--- config.mk ---
export PLATFORM = ihp-sg13g2
export DESIGN_NAME = rs_entry_alloc_ctrl
export DESIGN_NICKNAME = d
export VERILOG_FILES = /design/src/rtl/rs_entry_alloc_ctrl.sv
export SDC_FILE = /design/constraint.sdc
export NUM_CORES = 1
export LEC_CHECK = 0
export ABC_AREA = 1
export BUFFER_PORTS_ARGS = -buffer_cell sg13g2_buf_2
export CELL_PAD_IN_SITES_DETAIL_PLACEMENT = 2
export CELL_PAD_IN_SITES_GLOBAL_PLACEMENT = 2
export CORE_ASPECT_RATIO = 0.5
export CORE_MARGIN = 22
export CORE_UTILIZATION = 32
export DETAILED_ROUTE_END_ITERATION = 16
export PLACE_DENSITY = 0.89
export SLEW_MARGIN = 20
export SYNTH_ARGS = -nofsm -noshare
export SYNTH_HDL_FRONTEND = slang
export SYNTH_SLANG_ARGS = --single-unit
--- constraint.sdc ---
create_clock -name clk -period 2.2 [get_ports clk]
set_clock_uncertainty 0.1 [all_clocks]
set_input_delay 0.33 -clock clk [delete_from_list [all_inputs] [get_ports clk]]
set_output_delay 0.33 -clock clk [all_outputs]
set_load 0.01 [all_outputs]
--- src/rtl/rs_entry_alloc_ctrl.sv ---
// Reservation-station entry allocator: owns the busy vector, hands out the two
// lowest free entries to dispatch each cycle and retires entries released by issue.
module rs_entry_alloc_ctrl #(
   parameter int ENT_NUM = 8,
   parameter int ENT_SEL = 3,
   parameter int REQ_W   = 2
) (
   input  logic               clk,
   input  logic               rst,
   input  logic               i_flush,
   input  logic [REQ_W-1:0]   i_req_num,
   input  logic               i_dp_stall,
   output logic               o_allocable,
   output logic               o_alloc_vld_1,
   output logic               o_alloc_vld_2,
   output logic [ENT_SEL-1:0] o_alloc_idx_1,
   output logic [ENT_SEL-1:0] o_alloc_idx_2,
   input  logic               i_rel_vld_1,
   input  logic [ENT_SEL-1:0] i_rel_idx_1,
   input  logic               i_rel_vld_2,
   input  logic [ENT_SEL-1:0] i_rel_idx_2,
   output logic [ENT_NUM-1:0] o_busy_vec,
   output logic [ENT_SEL:0]   o_used_cnt,
   output logic               o_full,
   output logic               o_empty,
   output logic               o_err_free
);

   localparam int CW = ENT_SEL + 1;

   logic [ENT_NUM-1:0] busy_vec;
   logic [ENT_NUM-1:0] busy_next;
   logic [ENT_NUM-1:0] free_vec;
   logic [ENT_NUM-1:0] free_rest;
   logic [ENT_NUM-1:0] alloc_mask;
   logic [ENT_NUM-1:0] rel_mask;
   logic [CW-1:0]      used_cnt;
   logic [CW-1:0]      used_next;
   logic [CW-1:0]      alloc_cnt;
   logic [CW-1:0]      rel_cnt;
   logic [REQ_W:0]     avail_cnt;
   logic               err_free;
   logic               err_next;
   logic               rel_err;
   logic               vld_1;
   logic               vld_2;
   logic [ENT_SEL-1:0] idx_1;
   logic [ENT_SEL-1:0] idx_2;
   logic               commit;

   assign free_vec = ~busy_vec;

   // Descending scan so the lowest free index is the last one written.
   always_comb begin
      vld_1 = 1'b0;
      idx_1 = '0;
      for (int i = ENT_NUM - 1; i >= 0; i--) begin
         if (free_vec[i]) begin
            vld_1 = 1'b1;
            idx_1 = ENT_SEL'(i);
         end
      end
   end

   assign free_rest = free_vec & ~(ENT_NUM'(vld_1) << idx_1);

   always_comb begin
      vld_2 = 1'b0;
      idx_2 = '0;
      for (int i = ENT_NUM - 1; i >= 0; i--) begin
         if (free_rest[i]) begin
            vld_2 = 1'b1;
            idx_2 = ENT_SEL'(i);
         end
      end
   end

   assign avail_cnt   = {{REQ_W{1'b0}}, vld_1} + {{REQ_W{1'b0}}, vld_2};
   assign o_allocable = ({1'b0, i_req_num} <= avail_cnt);
   assign commit      = o_allocable & ~i_dp_stall & ~i_flush;

   // Allocation is all-or-nothing: commit already guarantees enough free entries.
   always_comb begin
      alloc_mask = '0;
      alloc_cnt  = '0;
      if (commit && (i_req_num >= REQ_W'(1))) begin
         alloc_mask[idx_1] = 1'b1;
         alloc_cnt         = CW'(1);
      end
      if (commit && (i_req_num == REQ_W'(2))) begin
         alloc_mask[idx_2] = 1'b1;
         alloc_cnt         = CW'(2);
      end
   end

   // Two ports naming the same busy entry collapse into one bit of the mask.
   always_comb begin
      rel_mask = '0;
      rel_err  = 1'b0;
      if (i_rel_vld_1) begin
         if (busy_vec[i_rel_idx_1]) rel_mask[i_rel_idx_1] = 1'b1;
         else                       rel_err = 1'b1;
      end
      if (i_rel_vld_2) begin
         if (busy_vec[i_rel_idx_2]) rel_mask[i_rel_idx_2] = 1'b1;
         else                       rel_err = 1'b1;
      end
   end

   always_comb begin
      rel_cnt = '0;
      for (int i = 0; i < ENT_NUM; i++) begin
         rel_cnt = rel_cnt + CW'(rel_mask[i]);
      end
   end

   // Flush wipes the station and ignores this cycle's releases entirely.
   always_comb begin
      busy_next = (busy_vec | alloc_mask) & ~rel_mask;
      used_next = used_cnt + alloc_cnt - rel_cnt;
      err_next  = err_free | rel_err;
      if (i_flush) begin
         busy_next = '0;
         used_next = '0;
         err_next  = err_free;
      end
   end

   always_ff @(posedge clk or posedge rst) begin
      if (rst) begin
         busy_vec <= '0;
         used_cnt <= '0;
         err_free <= 1'b0;
      end else begin
         busy_vec <= busy_next;
         used_cnt <= used_next;
         err_free <= err_next;
      end
   end

   assign o_alloc_vld_1 = vld_1;
   assign o_alloc_vld_2 = vld_2;
   assign o_alloc_idx_1 = idx_1;
   assign o_alloc_idx_2 = idx_2;
   assign o_busy_vec    = busy_vec;
   assign o_used_cnt    = used_cnt;
   assign o_full        = (used_cnt == CW'(ENT_NUM));
   assign o_empty       = (used_cnt == '0);
   assign o_err_free    = err_free;

endmodule

--- ihp-sg13g2_excerpts/config.mk ---
# From ihp-sg13g2/config.mk (excerpt)
# The design's config.mk overrides what is set with ?=.
export DONT_USE_CELLS += \
sg13g2_lgcp_1 \
sg13g2_sighold \
sg13g2_slgcp_1 \
sg13g2_dfrbp_2
export IO_PLACER_V ?= Metal2
export IO_PLACER_H ?= Metal3
export MIN_ROUTING_LAYER    ?= Metal2
export MAX_ROUTING_LAYER    ?= Metal5
--- ihp-sg13g2_excerpts/tech.lef ---
# From ihp-sg13g2/lef/sg13g2_tech.lef (excerpt)
LAYER Metal1
  TYPE ROUTING ;
  DIRECTION HORIZONTAL ;
  PITCH 0.42 ;
  WIDTH 0.16 ;
END Metal1
LAYER Metal2
  TYPE ROUTING ;
  DIRECTION VERTICAL ;
  PITCH 0.48 ;
  WIDTH 0.20 ;
END Metal2
LAYER Metal3
  TYPE ROUTING ;
  DIRECTION HORIZONTAL ;
  PITCH 0.42 ;
  WIDTH 0.20 ;
END Metal3
LAYER Metal4
  TYPE ROUTING ;
  DIRECTION VERTICAL ;
  PITCH 0.48 ;
  WIDTH 0.20 ;
END Metal4
LAYER Metal5
  TYPE ROUTING ;
  DIRECTION HORIZONTAL ;
  PITCH 0.42 ;
  WIDTH 0.20 ;
END Metal5
# From ihp-sg13g2/lef/sg13g2_stdcell.lef (excerpt)
SITE CoreSite
  CLASS CORE ;
  SIZE 0.48 BY 3.78 ;
END CoreSite
--- ihp-sg13g2_excerpts/setRC.tcl ---
# From ihp-sg13g2/setRC.tcl (excerpt)
# Resistance in kohm and capacitance in pF, per um of wire. Final timing uses extracted values instead.
set_layer_rc -layer Metal2 -resistance 2.53519E-03 -capacitance 1.69121E-04
set_layer_rc -layer Metal3 -resistance 1.54329E-03 -capacitance 1.82832E-04
set_layer_rc -layer Metal4 -resistance 6.31424E-04 -capacitance 1.66454E-04
set_layer_rc -layer Metal5 -resistance 6.84051E-04 -capacitance 8.57431E-05
set_wire_rc -signal -resistance 2.07259E-03 -capacitance 1.73072E-04
set_wire_rc -clock -resistance 2.48603E-03 -capacitance 1.44812E-04
--- ihp-sg13g2_excerpts/cells.lib ---
/* Excerpt of the cell library that the flow read, with its values unchanged. Cells: for some kinds
   of gate, the type with the most instances after synthesis. Some cells of the worst setup path
   after layout are included. Delay tables are given for some arcs of that path, cut to the rows and
   columns near its slews and loads. Everything else is left out. */
/* ihp-sg13g2/lib/sg13g2_stdcell_typ_1p20V_25C.lib */
library (sg13g2_stdcell_typ_1p20V_25C) {
  delay_model : table_lookup;
  capacitive_load_unit (1,pf);
  leakage_power_unit : "1pW";
  time_unit : "1ns";
  voltage_unit : "1V";
  nom_temperature : 25;
  nom_voltage : 1.2;
  operating_conditions (sg13g2_stdcell_typ_1p20V_25C) {
    process : 1;
    temperature : 25;
    voltage : 1.2;
  }
  lu_table_template (TIMING_DELAY_7x7ds1) {
    variable_1 : input_net_transition;
    variable_2 : total_output_net_capacitance;
  }
  cell (sg13g2_buf_1) {
    area : 7.2576;
    pin (X) {
      direction : "output";
      function : "A";
      timing () {
        related_pin : "A";
        timing_sense : positive_unate;
        timing_type : combinational;
        cell_rise (TIMING_DELAY_7x7ds1) {
          index_1 ("0.0186, 0.0966, 0.174");
          index_2 ("0.001, 0.0234");
          values ( \
            "0.0497009, 0.115315", \
            "0.0829743, 0.149228", \
            "0.103788, 0.170779" \
          );
        }
      }
    }
    pin (A) {
      direction : "input";
      capacitance : 0.00226339;
      rise_capacitance : 0.00229273;
      fall_capacitance : 0.00223405;
    }
  }
  cell (sg13g2_dfrbpq_2) {
    area : 50.8032;
    pin (Q) {
      direction : "output";
      function : "IQ";
      timing () {
        related_pin : "CLK";
        timing_sense : non_unate;
        timing_type : rising_edge;
        cell_rise (TIMING_DELAY_7x7ds1) {
          index_1 ("0.0186, 0.0966");
          index_2 ("0.001, 0.0468, 0.078");
          values ( \
            "0.167479, 0.239245, 0.282804", \
            "0.205028, 0.276785, 0.320311" \
          );
        }
      }
    }
    pin (CLK) {
      direction : "input";
      capacitance : 0.00277906;
      rise_capacitance : 0.00297907;
      fall_capacitance : 0.00254571;
    }
    pin (D) {
      direction : "input";
      capacitance : 0.00142328;
      rise_capacitance : 0.00141333;
      fall_capacitance : 0.00143324;
    }
    pin (RESET_B) {
      direction : "input";
      capacitance : 0.00513072;
      rise_capacitance : 0.00514108;
      fall_capacitance : 0.00512209;
    }
    ff (IQ,IQN) {
      clear : "RESET_B'";
      clocked_on : "CLK";
      next_state : "D";
    }
  }
  cell (sg13g2_inv_1) {
    area : 5.4432;
    cell_leakage_power : 63.0032;
    pin (Y) {
      direction : "output";
      function : "!(A)";
      timing () {
        related_pin : "A";
        timing_sense : negative_unate;
        timing_type : combinational;
        cell_fall (TIMING_DELAY_7x7ds1) {
          index_1 ("0.0186, 0.0966, 0.174, 0.3294");
          index_2 ("0.001, 0.0234, 0.039");
          values ( \
            "0.0198838, 0.0721482, 0.106608", \
            "0.0396842, 0.11785, 0.155482", \
            "0.0504068, 0.151895, 0.196172", \
            "0.0639681, 0.20284, 0.259958" \
          );
        }
      }
    }
    pin (A) {
      direction : "input";
      capacitance : 0.00286745;
      rise_capacitance : 0.0029192;
      fall_capacitance : 0.00281571;
    }
  }
  cell (sg13g2_nand2_1) {
    area : 7.2576;
    cell_leakage_power : 81.2456;
    pin (Y) {
      direction : "output";
      function : "!(A*B)";
      timing () {
        related_pin : "A";
        timing_sense : negative_unate;
        timing_type : combinational;
        cell_fall (TIMING_DELAY_7x7ds1) {
          index_1 ("0.0186, 0.0966, 0.174");
          index_2 ("0.001, 0.0234, 0.039");
          values ( \
            "0.0301493, 0.124142, 0.187883", \
            "0.0529312, 0.165599, 0.230177", \
            "0.0657727, 0.201198, 0.27019" \
          );
        }
      }
    }
    pin (A) {
      direction : "input";
      capacitance : 0.00288593;
      rise_capacitance : 0.00292764;
      fall_capacitance : 0.00284422;
    }
    pin (B) {
      direction : "input";
      capacitance : 0.00297812;
      rise_capacitance : 0.00309603;
      fall_capacitance : 0.0028602;
    }
  }
  cell (sg13g2_nor2_1) {
    area : 7.2576;
    cell_leakage_power : 82.9235;
    pin (Y) {
      direction : "output";
      function : "!(A+B)";
    }
    pin (A) {
      direction : "input";
      capacitance : 0.00304068;
      rise_capacitance : 0.00301218;
      fall_capacitance : 0.00306918;
    }
    pin (B) {
      direction : "input";
      capacitance : 0.00291906;
      rise_capacitance : 0.00299277;
      fall_capacitance : 0.00284534;
    }
  }
  cell (sg13g2_nor2_2) {
    area : 10.8864;
    pin (Y) {
      direction : "output";
      function : "!(A+B)";
      timing () {
        related_pin : "A";
        timing_sense : negative_unate;
        timing_type : combinational;
        cell_rise (TIMING_DELAY_7x7ds1) {
          index_1 ("0.0186, 0.0966");
          index_2 ("0.039, 0.0648, 0.108");
          values ( \
            "0.15156, 0.226241, 0.351065", \
            "0.183051, 0.258155, 0.383367" \
          );
        }
      }
    }
    pin (A) {
      direction : "input";
      capacitance : 0.00580332;
      rise_capacitance : 0.0057576;
      fall_capacitance : 0.00584904;
    }
    pin (B) {
      direction : "input";
      capacitance : 0.00560432;
      rise_capacitance : 0.00575112;
      fall_capacitance : 0.00545751;
    }
  }
}
# Yosys cells after proc, flatten, opt, wreduce, memory -nomap -nowiden
# Index checks and enable logic that the tools add are counted.
dict set report totals {
  register_bits 13
  in_bits 14
  output_inout_bits 24
  elab_cells 104
}
dict set report classes {
  add_sub_neg 10
  order_cmp 10
  n_eq_ne 2
  n_shift 1
  muxes 58
  bitwise_logic 13
  reduce_logical 7
}
# cell n
set op_table {}
lappend op_table {{$mux 8} 7}
lappend op_table {{$mux 3} 16}
lappend op_table {{$mux 1} 27}
lappend op_table {{$not 8->8} 3}
lappend op_table {{$or 8x8->8} 3}
lappend op_table {{$add 4x1->4} 4}
lappend op_table {{$and 8x8->8} 2}
lappend op_table {{$lt 3x4->1 const B} 4}
lappend op_table {{$demux 1 s3} 4}
lappend op_table {{$ge 3x1->1 const B} 4}
lappend op_table {{$mux 4} 2}
lappend op_table {{$shl 1x3->8} 1}
lappend op_table {{$bmux 1 s3} 2}
lappend op_table {{$logic_and 1x1->1} 6}
lappend op_table {{$add 1x1->2} 2}
lappend op_table {{$add 3x1->4} 1}
lappend op_table {{$add 4x4->4} 1}
lappend op_table {{$eq 4x4->1 const B} 1}
lappend op_table {{$logic_not 4->1} 1}
lappend op_table {{$sub 4x4->4} 1}
lappend op_table {{$add 2x1->3} 1}
lappend op_table {{$and 1x1->1} 2}
lappend op_table {{$eq 2x2->1 const B} 1}
lappend op_table {{$ge 2x1->1 const B} 1}
lappend op_table {{other kinds (3)} 4}

# Longest topological paths before layout
dict set report logic_depth {
  depth_word 31
  depth_mapped 25
  ltp_nobuf 25
}

# Worst setup path before layout
# Ideal clock, no wire load.
dict set report synth_timing {
  path_kind {input -> register}
  start {in i_rel_idx_1[0]}
  end {reg used_cnt[3] (netlist: o_used_cnt[3])}
  setup_ns 0.118
  t_arrival_ns 1.736
  t_required_ns 1.982
  slack_ns 0.246
  cell_stages 21
  path_buffers 0
  path_cell_list {inv_4 -> nand2_2 -> nor2b_2 -> nor2_2 -> nand2_2 -> nand2_1 -> nand2_2 -> nor2_2 -> nand2b_1 -> xnor2_1 -> inv_1 -> nand2b_2 -> nand3_1 -> nand2b_2 -> inv_1 -> a21oi_1 -> xnor2_1 -> nand2_2 -> nand2_1 -> nand2b_1 -> nor2b_1}
}
dict set report synth_between {
  elab_chain_len 18
  word_cells_on_any_way 21
  classes_between {8 x add/sub; 2 x order compare; 9 x mux; 1 x bitwise; 1 x reduce/logical}
}
# item line
set synth_lines {}
lappend synth_lines {{start, declared} 19} ;# input logic [ENT_SEL-1:0] i_rel_idx_1,
lappend synth_lines {{$lt 3x4->1 (implied by the code) or $ge 3x1->1 (tied branches)} 101} ;# if (busy_vec[i_rel_idx_1]) rel_mask[i_rel_idx_1] = 1'b1;
lappend synth_lines {{$logic_and 1x1->1 (implied by the code)} 101}
lappend synth_lines {{$mux 1 (implied by the code)} 101}
lappend synth_lines {{$demux 1 s3} 101}
lappend synth_lines {{$mux 8 (*)} 101}
lappend synth_lines {{$mux 8 (*)} 100} ;# if (i_rel_vld_1) begin
lappend synth_lines {{$or 8x8->8 (no source line)} --}
lappend synth_lines {{$mux 8} 105} ;# if (busy_vec[i_rel_idx_2]) rel_mask[i_rel_idx_2] = 1'b1;
lappend synth_lines {{$mux 8 (*)} 104} ;# if (i_rel_vld_2) begin
lappend synth_lines {{$add 1x1->2} 113} ;# rel_cnt = rel_cnt + CW'(rel_mask[i]);
lappend synth_lines {{$add 2x1->3} 113}
lappend synth_lines {{$add 3x1->4} 113}
lappend synth_lines {{$add 4x1->4 (3 in a row)} 113}
lappend synth_lines {{$add 4x1->4 (*)} 113}
lappend synth_lines {{$sub 4x4->4 (*)} 120} ;# used_next = used_cnt + alloc_cnt - rel_cnt;
lappend synth_lines {{$mux 4 (*)} 122} ;# if (i_flush) begin
lappend synth_lines {{net used_next[3]} 38} ;# logic [CW-1:0] used_next;
lappend synth_lines {{end signal, assigned} 136} ;# used_cnt <= used_next;
lappend synth_lines {{end, declared} 37} ;# logic [CW-1:0] used_cnt;
# The timed path passes the listed nets; every way through them passes the cells marked *. The select of a mux whose other input is x is not followed.
# A chain may end at the register's enable or synchronous reset.

# Worst setup path after layout
dict set report layout_timing {
  start {reg busy_vec[3] (netlist: o_busy_vec[3])}
  end {reg busy_vec[4] (netlist: o_busy_vec[4])}
}
dict set report layout_between {
  elab_chain_len 27
  word_cells_on_any_way 60
  classes_between {1 x add/sub; 5 x order compare; 1 x shift; 39 x mux; 10 x bitwise; 4 x reduce/logical}
}
# item line
set layout_lines {}
lappend layout_lines {{start, declared} 31} ;# logic [ENT_NUM-1:0] busy_vec;
lappend layout_lines {{start signal, assigned} 135} ;# busy_vec <= busy_next;
lappend layout_lines {{$not 8->8} 51} ;# assign free_vec = ~busy_vec;
lappend layout_lines {{$mux 1 or $mux 3 (tied branches) (4 in a row)} 58} ;# if (free_vec[i]) begin
lappend layout_lines {{$shl 1x3->8} 65} ;# assign free_rest = free_vec & ~(ENT_NUM'(vld_1) << idx_1);
lappend layout_lines {{$not 8->8} 65}
lappend layout_lines {{$and 8x8->8} 65}
lappend layout_lines {{$mux 1 (8 in a row)} 71} ;# if (free_rest[i]) begin
lappend layout_lines {{$add 1x1->2} 78} ;# assign avail_cnt = {{REQ_W{1'b0}}, vld_1} + {{REQ_W{1'b0}}, vld_2};
lappend layout_lines {{$le 2x2->1} 79} ;# assign o_allocable = ({1'b0, i_req_num} <= avail_cnt);
lappend layout_lines {{$and 1x1->1 (2 in a row)} 80} ;# assign commit = o_allocable & ~i_dp_stall & ~i_flush;
lappend layout_lines {{$logic_and 1x1->1} 86} ;# if (commit && (i_req_num >= REQ_W'(1))) begin
lappend layout_lines {{$mux 8} 86}
lappend layout_lines {{$or 8x8->8 (no source line)} --}
lappend layout_lines {{$mux 8} 90} ;# if (commit && (i_req_num == REQ_W'(2))) begin
lappend layout_lines {{$or 8x8->8} 119} ;# busy_next = (busy_vec | alloc_mask) & ~rel_mask;
lappend layout_lines {{$and 8x8->8 (*)} 119}
lappend layout_lines {{$mux 8 (*)} 122}
lappend layout_lines {{net busy_next[4]} 32} ;# logic [ENT_NUM-1:0] busy_next;
# Marks and branches as above.

# Cells and area after synthesis, for the excerpt's cell types
# lib_cell n total_area_um2
set synth_cells_by_type {}
lappend synth_cells_by_type {nand2_1 64 464.5}
lappend synth_cells_by_type {inv_1 44 239.5}
lappend synth_cells_by_type {nor2_1 29 210.5}
lappend synth_cells_by_type {nor2_2 9 98.0}
lappend synth_cells_by_type {buf_1 1 7.3}
lappend synth_cells_by_type {{types not in the excerpt (21)} 132 1837.8}
lappend synth_cells_by_type {{all cells} 279 2857.5}

# Worst setup path after layout, arc by arc
# Extracted parasitics: loads include the wires, and delays are computed at the effective capacitance, not at the whole load.
dict set report layout_path_start {
  path_kind {register -> register}
  launch_clock_arrival_ns 0.1859
}
# lib_cell arc edges input_wire_delay_ns in_slew_ns output_load_pF arc_delay_ns
set layout_arcs {}
lappend layout_arcs {dfrbpq_2 {CLK to Q} {rise to rise} 0.0000 0.0576 0.0240 0.2221}
lappend layout_arcs {buf_1 {A to X} {rise to rise} 0.0005 0.0606 0.0202 0.1241}
lappend layout_arcs {nand2_1 {A to Y} {rise to fall} 0.0001 0.0899 0.0121 0.1058}
lappend layout_arcs {nor2_2 {B to Y} {fall to rise} 0.0001 0.0879 0.0111 0.0853}
lappend layout_arcs {buf_1 {A to X} {rise to rise} 0.0001 0.0713 0.0218 0.1332}
lappend layout_arcs {a21oi_1 {A1 to Y} {rise to fall} 0.0003 0.0963 0.0107 0.1152}
lappend layout_arcs {nor2_1 {B to Y} {fall to rise} 0.0001 0.0881 0.0117 0.1243}
lappend layout_arcs {nand3_1 {C to Y} {rise to fall} 0.0002 0.1191 0.0116 0.1554}
lappend layout_arcs {nor2_1 {B to Y} {fall to rise} 0.0002 0.1194 0.0090 0.1156}
lappend layout_arcs {nand2_1 {A to Y} {rise to fall} 0.0001 0.1030 0.0042 0.0704}
lappend layout_arcs {o21ai_1 {B1 to Y} {fall to rise} 0.0000 0.0500 0.0051 0.0513}
lappend layout_arcs {inv_1 {A to Y} {rise to fall} 0.0000 0.0887 0.0092 0.0654}
lappend layout_arcs {nand2_2 {A to Y} {fall to rise} 0.0000 0.0464 0.0118 0.0447}
lappend layout_arcs {nor2_2 {B to Y} {rise to fall} 0.0001 0.0384 0.0309 0.0663}
lappend layout_arcs {nor2_2 {A to Y} {fall to rise} 0.0006 0.0663 0.0398 0.1726}
lappend layout_arcs {inv_1 {A to Y} {rise to fall} 0.0005 0.1774 0.0103 0.0930}
lappend layout_arcs {a221oi_1 {A2 to Y} {fall to rise} 0.0000 0.0666 0.0080 0.2002}
lappend layout_arcs {nor3_1 {C to Y} {rise to fall} 0.0001 0.1652 0.0029 0.0660}
dict set report layout_capture {
  t_arrival_ns 2.1998
  t_required_ns 2.1609
  slack_ns -0.0389
}

==> metrics.csv <==
stage;metric;value;unit
clock_tree;numCtsBuffers;3;
synth;ys_seq_area_share;22.3;%
critical_path;path_common_cell;nor2_2;
synth;avgSynthCellArea;10.2;um^2
sta;max_freq;447;MHz
place;preCtsSetupSlack;-236;ps
sta;tightestPinTransition;261;ps
place;dp_hpwl;7.77;mm
synth;synth_top_area_share;22.3;%
synth;ys.flop_type;dfrbpq_1;
clock_tree;cts_root_buf;buf_4;
power;irDropWorstVdd;6.23;mV
synth;syn_nets;293;
critical_path;cp.arrival;2200;ps
route;vias;2183;
critical_path;cp.depth;17;
clock_tree;cts_buffer_depth;2;
route;vias_per_cell;6.06;
clock_tree;path_clk_slew;60;ps
flow_run;max-cap-violations;0;
critical_path;crit_path_end_kind;register;
synth;synthCells;279;
sta;finalSetupViolations;2;
synth;netlist_area;2860;um^2
cells_and_area;fillers;645;
sta;hold_viol_final;0;
cells_and_area;drive_above_1_share;32.5;%
cells_and_area;n_antenna_cell;0;
route;wl_per_cell;29.7;um
clock_tree;cts_tree;built;
status;status;finished with violations;
grt;grt_max_degree;9;
sta;worst_slack;-38.9;ps
min_path;min_path_type;reg -> reg;
grt;grt_overflow;0;
sta;rsz0062_at_grt;true;
route;route.detailed.drc;0;
power;power_density;191;nW/um^2
status;violations;negative setup slack;
power;p_leak;310;nW
grt;grt_pass1_vias;2179;
min_path;hp-start;o_err_free;
synth;synth_top_area_cell;dfrbpq_1;
route;drt-initial-drc-count;107;
critical_path;cp.required;2160;ps
cells_and_area;layout_commonest_cell;nand2_1;
clock_tree;clock_latency;190;ps
grt;grt_pass1_wl;14.5;mm
place;place_congestion;0.511;
sta;fin_crit_sh;102;%
critical_path;critPathLaunchType;register;
floorplanning;nWellTaps;0;
cells_and_area;fin_area;3690;um^2
route;firstDrtPassIters;4;
critical_path;crit_chain;buf_1, nand2_1, nor2_2, buf_1, a21oi_1, nor2_1, nand3_1, nor2_1, nand2_1, o21ai_1, inv_1, nand2_2, nor2_2, nor2_2, inv_1, a221oi_1, nor3_1;
floorplanning;die_width;178;um
critical_path;cp_top_family;simple AND/OR/NAND/NOR gates;
critical_path;r2r_start;o_busy_vec[3];
synth;yosysWarningCount;1;
route;totalWireLength;10.7;mm
sta;whs;221;ps
floorplanning;fp-row-count;17;
grt;antenna_found_initial;0;
critical_path;ff2ff_path_depth;17;
sta;drv_fanout;0;
clock_tree;clock_sinks;13;
critical_path;worst-setup-path-type;reg -> reg;
cells_and_area;layout_common_cells;nand2_1, inv_1, buf_2, buf_1, nand2_2;
floorplanning;start_util;33.3;%
cells_and_area;layout.nets;375;
synth;synth_area_leaders;dfrbpq_1, nand2_1, inv_1, nor2_1, a21oi_1;
min_path;holdPathStages;1;
sta;period_minus_slack;2240;ps
floorplanning;io_pins;38;
grt;grt_usage;6.33;%
place;portBuffers;37;
sta;drv_slew;0;
critical_path;cpPeakStageDelay;220;ps
critical_path;path_max_fanout;7;
synth;synth_cell_type_count;26;
cells_and_area;synthToLayoutAreaGrowth;29.1;%
critical_path;crit_start;o_busy_vec[3];
critical_path;cp.buffers_inverters;4;
synth;ys_seq_elements;13;
floorplanning;dieArea;19700;um^2
clock_tree;h-tree-depth;1;
critical_path;cp_slowest_cell;dfrbpq_2;
sta;slew_headroom;89.6;%
floorplanning;fp.dieH;111;um
place;dpl_cell_area;3360;um^2
floorplanning;core_area;8570;um^2
route;ant_nets;0;
through the flow:
step / util [%] / cells / power [mW] / TNS [ps]
4_1_cts: 40.6 / 347 / 0.688 / 0
5_1_grt: 43.0 / 360 / 0.741 / -869
3_3_place_gp: 39.2 / 339 / 0.558 / -89.9
6_report: 43.0 / 360 / 0.706 / -41.3
3_5_place_dp: 39.2 / 339 / 0.573 / -582
2_1_floorplan: - / 279 / 0.486 / 0
report_power, final:
group / internal [mW] / switching [mW] / total, mW
registers: 0.339 / 0.0136 / 0.352
logic: 0.0961 / 0.144 / 0.240
clock network: 0.0520 / 0.0610 / 0.113
final cells by class:
type | count | area, um^2 | area share, %
Inverter | 50 | 305 | 8.26
Multi-Input combinational cell | 215 | 2040 | 55.3
Timing Repair Buffer | 78 | 644 | 17.5
Clock inverter | 1 | 5.44 | 0.147
Clock buffer | 3 | 43.5 | 1.18
Sequential cell | 13 | 651 | 17.6
metal layers:
layer	vias up	track usage, %	wire [um]
Metal5	-	0	0
Metal4	0	0	404
Metal3	61	9.74	4260
Metal2	1070	16.4	6050
Metal1	1052	-	-
cell usage after synthesis, types with 5 or more instances:
library cell / n
nand2_1: 64
nor2b_1: 5
o21ai_1: 11
nand2_2: 15
nor2_2: 9
nand3_1: 16
dfrbpq_1: 13
a21oi_1: 20
nor2_1: 29
inv_1: 44
nor3_1: 14
a22oi_1: 5
xnor2_1: 6
nand2b_1: 6
flip-flops by register name (all words and copies together), names as in the netlist:
signal	cells
o_used_cnt	4
o_busy_vec	8
o_err_free	1
final timing paths:
path	end	slack [ps]
setup / recovery	o_busy_vec[4]	-40
hold / removal	o_err_free	220
setup reg to reg	o_busy_vec[4]	-40
hold reg to reg	o_err_free	220
max in group asynchronous	o_busy_vec[4]	1290
min in group asynchronous	o_busy_vec[5]	410
cell families after synthesis:
family          count (synthesis)  synth area share (%)
compound gates                 41                  14.2
flops                          13                  22.3
buf+inv                        51                  10.5
simple gates                  167                  49.5
xor+xnor                        7                  3.56
worst register-to-register path, stage by stage (launching register included):
cell and delay [ps]:
dfrbpq_2 220, buf_1 120, nand2_1 110, nor2_2 90, buf_1 130, a21oi_1 120, nor2_1 120, nand3_1 160
nor2_1 120, nand2_1 70, o21ai_1 50, inv_1 70, nand2_2 40, nor2_2 70, nor2_2 170, inv_1 90
a221oi_1 200, nor3_1 70
timing repair:
item                       in CTS  in global routing
setup buffers                   4                 13
hold buffers                    0                  0
setup endpoints to repair       3                 11
gates resized for setup        14                 29
gates cloned                    0                  0
pin swaps                       5                 15
Note: power is estimated with default switching activity, not from simulation.
